## config.mk

```make
export PLATFORM = asap7
export DESIGN_NAME = serial_magnitude_comparator
export DESIGN_NICKNAME = d
export VERILOG_FILES = /design/src/rtl/serial_magnitude_comparator_pkg.sv /design/src/rtl/serial_magnitude_comparator_cmp_bit_cell.sv /design/src/rtl/serial_magnitude_comparator.sv
export SDC_FILE = /design/constraint.sdc
export NUM_CORES = 1
export LEC_CHECK = 0
export BUFFER_PORTS_ARGS = -buffer_cell BUFx2_ASAP7_75t_R
export CAP_MARGIN = 0
export CELL_PAD_IN_SITES_DETAIL_PLACEMENT = 1
export CELL_PAD_IN_SITES_GLOBAL_PLACEMENT = 1
export CORE_MARGIN = 1
export CORE_UTILIZATION = 45
export CORNER = TC
export DETAILED_ROUTE_END_ITERATION = 10
export PLACE_DENSITY_LB_ADDON = 0.1
export REMOVE_ABC_BUFFERS = 1
export SYNTH_ARGS = -nofsm -noshare
export SYNTH_HDL_FRONTEND = slang
export SYNTH_SLANG_ARGS = --single-unit
```

## constraint.sdc

```tcl
# times in ps, capacitances in fF
create_clock -name clk -period 325 [get_ports clk]
set_input_delay 48.75 -clock clk [delete_from_list [all_inputs] [get_ports clk]]
set_output_delay 48.75 -clock clk [all_outputs]
set_load 0.5 [all_outputs]
```

## src/rtl/serial_magnitude_comparator_pkg.sv

```systemverilog
// Shared types and helpers for the bit-serial magnitude comparator.
package serial_cmp_pkg;

  typedef enum logic {
    IDLE  = 1'b0,
    SHIFT = 1'b1
  } state_t;

  // Number of bits needed to hold values 0..value-1.
  function automatic int unsigned clog2(input int unsigned value);
    int unsigned result;
    result = 0;
    for (int unsigned i = 0; i < 32; i++) begin
      if ((64'd1 << i) < 64'(value)) result = i + 1;
    end
    return result;
  endfunction

endpackage

```

## src/rtl/serial_magnitude_comparator_cmp_bit_cell.sv

```systemverilog
// Single-bit comparator cell: greater, less and equal for one bit pair.
module cmp_bit_cell (
  input  logic a,
  input  logic b,
  output logic g,
  output logic l,
  output logic e
);

  assign g = a & ~b;
  assign l = ~a & b;
  assign e = ~(a ^ b);

endmodule

```

## src/rtl/serial_magnitude_comparator.sv

```systemverilog
// Bit-serial WIDTH-bit magnitude comparator with registered GT/EQ/LT and done pulse.
module serial_magnitude_comparator
  import serial_cmp_pkg::*;
#(
  parameter int unsigned WIDTH     = 8,
  parameter int unsigned MSB_FIRST = 1
) (
  input  logic clk,
  input  logic rst,
  input  logic start,
  input  logic bit_valid,
  input  logic a_bit,
  input  logic b_bit,
  output logic busy,
  output logic done,
  output logic GT,
  output logic EQ,
  output logic LT
);

  localparam int unsigned CNT_W = clog2(WIDTH + 1);
  localparam logic [CNT_W-1:0] LAST = CNT_W'(WIDTH);

  state_t           state_q, state_d;
  logic [CNT_W-1:0] cnt_q, cnt_d;
  logic             gt_w_q, gt_w_d;
  logic             lt_w_q, lt_w_d;
  logic             gt_q, gt_d;
  logic             eq_q, eq_d;
  logic             lt_q, lt_d;
  logic             done_q, done_d;
  logic             cell_g, cell_l, cell_e;

  cmp_bit_cell u_cell (
    .a (a_bit),
    .b (b_bit),
    .g (cell_g),
    .l (cell_l),
    .e (cell_e)
  );

  always_comb begin
    state_d = state_q;
    cnt_d   = cnt_q;
    gt_w_d  = gt_w_q;
    lt_w_d  = lt_w_q;
    gt_d    = gt_q;
    eq_d    = eq_q;
    lt_d    = lt_q;
    done_d  = 1'b0;
    case (state_q)
      IDLE: begin
        if (start) begin
          state_d = SHIFT;
          cnt_d   = '0;
          gt_w_d  = 1'b0;
          lt_w_d  = 1'b0;
        end
      end
      SHIFT: begin
        if (cnt_q == LAST) begin
          // All bits consumed: publish the flags one cycle after the last bit.
          gt_d    = gt_w_q;
          lt_d    = lt_w_q;
          eq_d    = ~(gt_w_q | lt_w_q);
          done_d  = 1'b1;
          state_d = IDLE;
        end else if (bit_valid) begin
          cnt_d = cnt_q + CNT_W'(1);
          // MSB first: first difference sticks. LSB first: last difference wins.
          if (!cell_e && (MSB_FIRST == 0 || !(gt_w_q || lt_w_q))) begin
            gt_w_d = cell_g;
            lt_w_d = cell_l;
          end
        end
      end
      default: state_d = IDLE;
    endcase
  end

  always_ff @(posedge clk) begin
    if (rst) begin
      state_q <= IDLE;
      cnt_q   <= '0;
      gt_w_q  <= 1'b0;
      lt_w_q  <= 1'b0;
      gt_q    <= 1'b0;
      eq_q    <= 1'b0;
      lt_q    <= 1'b0;
      done_q  <= 1'b0;
    end else begin
      state_q <= state_d;
      cnt_q   <= cnt_d;
      gt_w_q  <= gt_w_d;
      lt_w_q  <= lt_w_d;
      gt_q    <= gt_d;
      eq_q    <= eq_d;
      lt_q    <= lt_d;
      done_q  <= done_d;
    end
  end

  assign busy = (state_q == SHIFT);
  assign done = done_q;
  assign GT   = gt_q;
  assign EQ   = eq_q;
  assign LT   = lt_q;

endmodule

```

==> results of run 1 <==
## cells in the mapped netlist
master	n
AND4x1	1
BUFx6f	2
OR2x2	3
AND5x1	2
OA211x2	6
AO32x1	1
INVx2	1
OR4x1	1
DFFHQNx1	11
INVx1	11
OA21x2	1
NOR2x1	8
INVx4	1
OA22x2	1
XNOR2x1	1
NAND2x1	4
AOI22x1	1
AO22x2	1
AND2x2	4
AND3x1	1
AOI211x1	2
AO21x1	1
## final cells by class
type	instances	share of cell area, %
Tap cell	30	8.85
Sequential cell	11	32.4
Multi-Input combinational cell	39	42.0
Timing Repair Buffer	10	7.37
Inverter	13	6.34
Clock buffer	4	2.95
## worst max-delay path, stage by stage (launching register included)
cell and delay (ps):
DFFHQNx1 74, INVx2 17, OR4x1 51, OR2x2 41, NAND2x1 15, OA211x2 27
## through the flow
step	total power [µW]	hold WS [ps]	util, %	cell area [µm²]	instances
4_1_cts	76.1	24.7	57.9	9.89	107
3_5_place_dp	51.4	59.9	56.2	9.59	103
3_3_place_gp	51.4	58.3	56.2	9.59	103
5_1_grt	77.8	24.7	57.9	9.89	107
6_report	75.6	24.1	57.9	9.89	107
2_1_floorplan	48.8	44.4	-	7.99	63
## cell families after synthesis
kind of cell,after synthesis
simple gates,24
buf+inv,15
compound gates,14
flops,11
xor+xnor,1
## layer usage
layer  vias to the layer above  GRT usage, %  part of all wire, %
M7                           -             0                    0
M6                           0             0                    0
M5                           0          1.79                  1.5
M4                           8          2.06                  6.1
M3                          20          8.52                   48
M2                         291          9.70                   43
M1                         239             -                    -
## power breakdown
| part | switching, µW | leakage [µW] | internal (µW) |
|---|---|---|---|
| sequential | 1.13 | 0.00242 | 40.6 |
| clock | 13.3 | 0.000273 | 12.5 |
| combinational | 4.28 | 0.00568 | 3.82 |
| total | 18.7 | 0.00838 | 56.9 |
## state kept, by name (all words and copies together) (netlist names)
| register | count |
|---|---|
| cnt_q | 4 |
| EQ | 1 |
| GT | 1 |
| LT | 1 |
| busy | 1 |
| done | 1 |
| gt_w_q | 1 |
| lt_w_q | 1 |
## worst max path at each step
stage | from | cells after the start | to | slack [ps]
detailed placement | cnt_q[0]$_SDFFE_PP0P_ | 5 | EQ$_SDFFE_PP0P_ | 86
global route | cnt_q[0]$_SDFFE_PP0P_ | 5 | GT$_SDFFE_PP0P_ | 82
finish | cnt_q[0]$_SDFFE_PP0P_ | 5 | EQ$_SDFFE_PP0P_ | 86
CTS | cnt_q[0]$_SDFFE_PP0P_ | 5 | EQ$_SDFFE_PP0P_ | 89
global placement | cnt_q[0]$_SDFFE_PP0P_ | 5 | EQ$_SDFFE_PP0P_ | 86
floorplan | cnt_q[0]$_SDFFE_PP0P_ | 5 | EQ$_SDFFE_PP0P_ | 99
==> run metrics, run 1 <==
clock edge transition at the registers on the reported setup and hold paths=22 ps; die area=39.6 µm²; Min-Delay Path Depth=2; Setup Buffers After CTS=0; compound-cell area share of the yosys netlist=21.7%; hold_sp=rst; Hold WC Path Type=in -> reg; diode count=0; M2 Routed Length=56 µm; Syn Inst Count=65; status=completed; Yosys top cell area share=38.7%; syn avg cell area=0.127 µm²; Slew Limit Fails=0; post-synth cell types=22; Seq/Total Area, Yosys=38.7%; sink of the worst hold path=cnt_q[3]$_SDFFE_PP0P_; total of max-cap violations=0; Final Hold Fails=0; area grow syn2layout=19.4%; crit path launch type=register; Worst R2R Path Depth=5; clock latency at the later pin of the worst-skew pair=40 ps; DR iter-0 viols=3; final setup violation count=0; xor/xnor share of the synthesized area=2.11%; vias after detailed routing=558; Die Y=6.29 µm; Core ar.=17.1 µm²; CTS Buffer Depth=2; area of the multi-input gates=4.16 µm²; FF+latch count, synth=11; vias in the first global route=577; worst-margin pin slew=78.6 ps; Die X=6.29 µm; via density per instance=5.21; Synth Cell Area=8.28 µm²; top post-synthesis cells by area=DFFHQNx1, NOR2x1, OA211x2, INVx1, AND2x2; Port Buf Inserts=10; layout cell share with drive strength beyond 1=41.6%; # fillers=132; CP max FO=8; clock root buffer=BUFx2; Starting Density=48.5%; CTS sink cnt=11; Sum Neg Setup Slack=0 ps; Synth Warn #=1; largest family of logic cells by synthesized area=simple AND/OR/NAND/NOR gates; GPL Wtd Cong=0.500; worst reg2reg setup slack=86 ps; largest net degree at the start of global routing=11; wire length on M4=8 µm; WP data arrival=267 ps; crit share post-route=73.5%; DRT Pass-1 Iters=2; minimum clock period=239 ps; FMAX=4.18 GHz; Worst Path Class, Setup=reg -> reg; Simple-Gate Fraction of Synth Area=26.4%; highest-count cells in the layout ignoring fill and taps=BUFx2, DFFHQNx1, INVx1; Final ANT Viol Nets=0; M3 WL=63 µm; RSZ-0062 raised after global routing=no; WL per Instance=1.22 µm; HPWL Detailed=107 µm; LEAKAGE=0.00838 µW; fin nets=84; clock buffer count from CTS=3; PostCTS Resize Cnt=0; final wirelength=131 µm; commonest non-fill, non-tap cell in the layout=BUFx2; worst relative slew slack=75.4%; Post-CTS Hold Buffers=0; TritonCTS clock tree=built; Max H-tree Level=1; post-synthesis adder-cell area fraction=0%; kind of end point of the critical path=register; worst path required time=353 ps; Synth area leader=DFFHQNx1; std cell rows=15; Reg2Reg Launch Point=cnt_q[0]$_SDFFE_PP0P_; total grt overflow=0; # DRC=0; Setup WS pre-CTS=86.5 ps; All-Layer GR Usage=4.52%; I/O pin count=11; final clock skew=3.26 ps; Max IR drop VDD=2.10 mV; power density cells=7650 nW/µm²; global-route wire length before repair=238 µm; Reg-to-Reg End=EQ$_SDFFE_PP0P_; Reg area=3.21 µm²; Final WS setup=86.0 ps
Note: power is estimated with default switching activity, not from simulation.
==> run 2: changes to the inputs <==
--- a/config.mk
+++ b/config.mk
@@ -10,7 +10,7 @@
 export CELL_PAD_IN_SITES_DETAIL_PLACEMENT = 1
 export CELL_PAD_IN_SITES_GLOBAL_PLACEMENT = 1
 export CORE_MARGIN = 1
-export CORE_UTILIZATION = 45
+export CORE_UTILIZATION = 42
 export CORNER = TC
 export DETAILED_ROUTE_END_ITERATION = 10
 export PLACE_DENSITY_LB_ADDON = 0.1
==> constraint.sdc (replaced) <==
# times in ps, capacitances in fF
create_clock -name clk -period 230 [get_ports clk]
set_input_delay 34.5 -clock clk [delete_from_list [all_inputs] [get_ports clk]]
set_output_delay 34.5 -clock clk [all_outputs]
set_load 0.5 [all_outputs]
==> run metrics, run 2 (synthesis gave the netlist of run 1 again) <==
Reg2Reg Launch Point=cnt_q[0]$_SDFFE_PP0P_ (unchanged); Die Y=6.44 µm (was 6.29 µm); M3 WL=57 µm (was 63 µm); Post-CTS Hold Buffers=0 (unchanged); Worst Path Class, Setup=reg -> reg (unchanged); final clock skew=2.24 ps (was 3.26 ps); minimum clock period=218 ps (was 239 ps); cell family with most CP delay=simple AND/OR/NAND/NOR gates (unchanged); CP Buf/Inv Count=1 (unchanged); CTS Buffer Depth=2 (unchanged); total grt overflow=0 (unchanged); vias in the first global route=615 (was 577); worst path cell trace=INVx2 > OR4x1 > OR2x2 > NAND2x1 > OA211x2 (unchanged); largest net degree at the start of global routing=11 (unchanged); crit share post-route=94.8% (was 73.5%); WL per Instance=1.18 µm (was 1.22 µm); CP max stage delay=60 ps (was 74 ps); Top reg by flops=cnt_q (unchanged); M2 Routed Length=57 µm (was 56 µm); HPWL Detailed=108 µm (was 107 µm); Starting Density=43.8% (was 48.5%); max FFs per register=4 (unchanged); Port Buf Inserts=10 (unchanged); FMAX=4.59 GHz (was 4.18 GHz); Slowest cell on crit path=DFFHQNx1 (unchanged); final setup violation count=0 (unchanged); LEAKAGE=0.00900 µW (was 0.00838 µW); # fillers=147 (was 132); Net Sw Power=27.4 µW (was 18.7 µW); sequential share of power=53.4% (was 55.2%); clock buffer count from CTS=3 (unchanged); Core ar.=18.9 µm² (was 17.1 µm²); wire length on M4=12 µm (was 8 µm); crit path launch=cnt_q[0]$_SDFFE_PP0P_ (unchanged); crit path launch type=register (unchanged); I/O pin count=11 (unchanged); TritonCTS clock tree=built (unchanged); layout cell share with drive strength beyond 1=44.4% (was 41.6%); RSZ-0062 raised after global routing=no (unchanged); Die X=6.44 µm (was 6.29 µm); fin nets=88 (was 84); area grow syn2layout=24.3% (was 19.4%); worst-margin pin slew=56.7 ps (was 78.6 ps); power density cells=10,600 nW/µm² (was 7650 nW/µm²); clock share of power=34.0% (was 34.1%); Setup Buffers After CTS=0 (unchanged); WP data arrival=247 ps (was 267 ps); worst path required time=259 ps (was 353 ps); highest-count cells in the layout ignoring fill and taps=BUFx2, DFFHQNx1, INVx1 (unchanged); via density per instance=5.16 (was 5.21); DRT Pass-1 Iters=2 (unchanged); Max IR drop VDD=2.58 mV (was 2.10 mV); CP max FO=8 (unchanged); kind of end point of the critical path=register (unchanged); DR iter-0 viols=1 (was 3); total power=109 µW (was 75.6 µW); clock latency at the later pin of the worst-skew pair=41 ps (was 40 ps); final wirelength=133 µm (was 131 µm); global-route wire length before repair=226 µm (was 238 µm); die area=41.5 µm² (was 39.6 µm²); commonest non-fill, non-tap cell in the layout=BUFx2 (unchanged); hold_sp=rst (unchanged); std cell rows=16 (was 15); Final Hold Fails=0 (unchanged); # DRC=0 (unchanged); Slew Limit Fails=0 (unchanged); worst relative slew slack=82.3% (was 75.4%); Max H-tree Level=1 (unchanged); Hold WC Path Type=in -> reg (unchanged); Final ANT Viol Nets=0 (unchanged); clock edge transition at the registers on the reported setup and hold paths=21 ps (was 22 ps); GPL Wtd Cong=0.473 (was 0.500); status=completed (unchanged); Sw Share=25.2% (was 24.8%); Sum Neg Setup Slack=0 ps (unchanged); diode count=0 (unchanged); internal power=81.5 µW (was 56.9 µW); All-Layer GR Usage=4.32% (was 4.52%); CTS sink cnt=11 (unchanged); vias after detailed routing=583 (was 558); PostCTS Resize Cnt=0 (unchanged); clock root buffer=BUFx2 (unchanged); combinational power share=12.6% (was 10.7%); total of max-cap violations=0 (unchanged)
## run 2: cell types whose count changed in the layout (fill, tap and decap cells not counted)
cell   delta
BUFx3     +4
## run 2: path summary, 6_finish.rpt
kind / to / slack (ps) / cells after the start
worst max register to register: LT$_SDFFE_PP0P_ / 12 / 5
worst max-delay path: LT$_SDFFE_PP0P_ / 12 / 5
worst min register to register: cnt_q[2]$_SDFFE_PP0P_ / 58 / 1
worst min-delay path: cnt_q[3]$_SDFFE_PP0P_ / 11 / 2
## run 2: layout make-up
class	count	area, µm²	area share, %
multi-input combinational	39	4.16	40.4
timing repair buffer	14	1.08	10.5
sequential	11	3.21	31.2
inverter	13	0.627	6.09
tap	32	0.933	9.07
clock buffer	4	0.292	2.83
## run 2: metal layers
metal	up-vias	track usage [%]	share of wire (%)
M7	-	0	0
M6	0	0	0
M5	0	2.48	3.8
M4	5	2.22	9.0
M3	28	7.96	43
M2	303	8.72	43
M1	247	-	-
## run 2: power groups by stage
| stage | Clock (µW) | Combinational, µW | Sequential (µW) |
|---|---|---|---|
| 2_1_floorplan | 0 | 7.81 | 61.1 |
| 3_3_place_gp | 0 | 13.8 | 60.4 |
| 3_5_place_dp | 0 | 13.7 | 60.4 |
| 4_1_cts | 37.6 | 13.8 | 58.1 |
| 5_1_grt | 39.1 | 14.4 | 58.1 |
| 6_report | 37.1 | 13.7 | 58.1 |
## run 2: through the flow
stage	util, %	hold WS [ps]	instances	area, µm²	setup WS (ps)
2_1_floorplan	-	30.2	63	7.99	4.42
3_3_place_gp	52.9	56.9	109	10.0	13.6
3_5_place_dp	52.9	57.4	109	10.0	10.9
4_1_cts	54.5	10.1	113	10.3	13.0
5_1_grt	54.5	10.3	113	10.3	6.20
6_report	54.5	10.6	113	10.3	12.0
==> run 3: changes to the inputs <==
--- a/config.mk
+++ b/config.mk
@@ -13,6 +13,7 @@
 export CORE_UTILIZATION = 42
 export CORNER = TC
 export DETAILED_ROUTE_END_ITERATION = 10
+export HOLD_SLACK_MARGIN = 15.0
 export PLACE_DENSITY_LB_ADDON = 0.1
 export REMOVE_ABC_BUFFERS = 1
 export SYNTH_ARGS = -nofsm -noshare
==> run metrics, run 3 (synthesis gave the netlist of run 1 again) <==
placed cell area=10.0 µm² (unchanged); std cell rows=16 (unchanged); final setup violation count=0 (unchanged); Setup WS pre-CTS=10.9 ps (unchanged); WP data arrival=248 ps (was 247 ps); wire length on M4=14 µm (was 12 µm); HPWL Detailed=108 µm (unchanged); status=completed (unchanged); # DRC=0 (unchanged); Final WS setup=11.8 ps (was 12.0 ps); global-route wire length before repair=226 µm (unchanged); total grt overflow=0 (unchanged); commonest non-fill, non-tap cell in the layout=BUFx2 (unchanged); kind of end point of the critical path=register (unchanged); Top Layer Used=M5 (unchanged); CTS Buffer Depth=2 (unchanged); final wirelength=133 µm (unchanged); highest-count cells in the layout ignoring fill and taps=BUFx2, DFFHQNx1, INVx1 (unchanged); RSZ-0062 raised after global routing=no (unchanged); DRT Pass-1 Iters=2 (unchanged); Die Y=6.44 µm (unchanged); Max IR drop VDD=2.58 mV (about the same); GPL Wtd Cong=0.473 (unchanged); clock edge transition at the registers on the reported setup and hold paths=21 ps (about the same); worst path required time=259 ps (about the same); max FFs per register=4 (unchanged); diode count=0 (unchanged); post-layout util=54.9% (was 54.5%); WL per Instance=1.17 µm (was 1.18 µm); worst reg2reg setup slack=12 ps (about the same); crit share post-route=94.9% (was 94.8%); vias in the first global route=617 (was 615); DR iter-0 viols=1 (unchanged); M2 Routed Length=55 µm (was 57 µm); I/O pin count=11 (unchanged); worst relative slew slack=82.6% (was 82.3%); Starting Density=43.8% (unchanged); fin nets=89 (was 88); via density per instance=5.12 (was 5.16); Post-CTS Hold Buffers=1 (was 0); PostCTS Resize Cnt=0 (unchanged); Final Hold Fails=0 (unchanged); All-Layer GR Usage=4.32% (unchanged); final clock skew=2.28 ps (was 2.24 ps); # fillers=147 (unchanged); M3 WL=58 µm (was 57 µm); largest net degree at the start of global routing=11 (unchanged); power density cells=10,500 nW/µm² (was 10,600 nW/µm²); layout cell share with drive strength beyond 1=45.1% (was 44.4%); Hold WC Path Type=in -> reg (unchanged); minimum clock period=218 ps (about the same); Max H-tree Level=1 (unchanged); worst-margin pin slew=55.5 ps (was 56.7 ps); Die X=6.44 µm (unchanged); area grow syn2layout=25.2% (was 24.3%); Sum Neg Setup Slack=0 ps (unchanged); LEAKAGE=0.00907 µW (was 0.00900 µW); Setup Buffers After CTS=0 (unchanged); clock root buffer=BUFx2 (unchanged); Slew Limit Fails=0 (unchanged); Port Buf Inserts=10 (unchanged); Final ANT Viol Nets=0 (unchanged); fin area=10.4 µm² (was 10.3 µm²); vias after detailed routing=584 (was 583); clock buffer count from CTS=3 (unchanged); CTS sink cnt=11 (unchanged); Top reg by flops=cnt_q (unchanged); total of max-cap violations=0 (unchanged); CP max FO=8 (unchanged); clock latency at the later pin of the worst-skew pair=41 ps (about the same); crit path launch type=register (unchanged); FMAX=4.58 GHz (was 4.59 GHz); die area=41.5 µm² (unchanged); TritonCTS clock tree=built (unchanged); Core ar.=18.9 µm² (unchanged); Worst Path Class, Setup=reg -> reg (unchanged)
## run 3: changes by cell type in the layout (fill, tap and decap cells not counted), sizes merged
cell	before	now
BUF	18	19
## run 3: power by group
part	internal, µW	switching (µW)	leakage (µW)	total, µW
combinational	6.70	7.26	0.00638	14.0
sequential	57.4	0.756	0.00242	58.1
clock	17.6	19.5	0.000273	37.1
total	81.7	27.5	0.00907	109
## run 3: per-layer routing
layer,vias up,track usage [%]
M1,249,-
M2,302,8.72
M3,28,7.96
M4,5,2.22
M5,0,2.48
M6,0,0
M7,-,0
## run 3: path summary, 6_finish.rpt
kind                          from  cells after the start               endpoint
max          cnt_q[0]$_SDFFE_PP0P_                      5        LT$_SDFFE_PP0P_
min                            rst                      3  cnt_q[3]$_SDFFE_PP0P_
max reg2reg  cnt_q[0]$_SDFFE_PP0P_                      5        LT$_SDFFE_PP0P_
min reg2reg  cnt_q[2]$_SDFFE_PP0P_                      1  cnt_q[2]$_SDFFE_PP0P_
## run 3: critical path, stage by stage (launching register included)
cell and delay, ps:
DFFHQNx1 60, INVx2 12, OR4x1 50, OR2x2 41, NAND2x1 14, OA211x2 27
## run 3: per-stage QoR
| stage | hold slack (ps) | std cells | power (µW) |
|---|---|---|---|
| floorplan | 30.2 | 63 | 68.9 |
| global placement | 56.9 | 109 | 74.2 |
| detailed placement | 57.4 | 109 | 74.1 |
| CTS | 25.3 | 114 | 110 |
| global route | 26.0 | 114 | 112 |
| finish | 26.2 | 114 | 109 |
## run 3: final cells by class
cell class / instances / area [µm²] / area share, %
clock buffer: 4 / 0.292 / 2.81
sequential: 11 / 3.21 / 30.9
multi-input combinational: 39 / 4.16 / 40.1
timing repair buffer: 15 / 1.15 / 11.1
tap: 32 / 0.933 / 9.00
inverter: 13 / 0.627 / 6.05
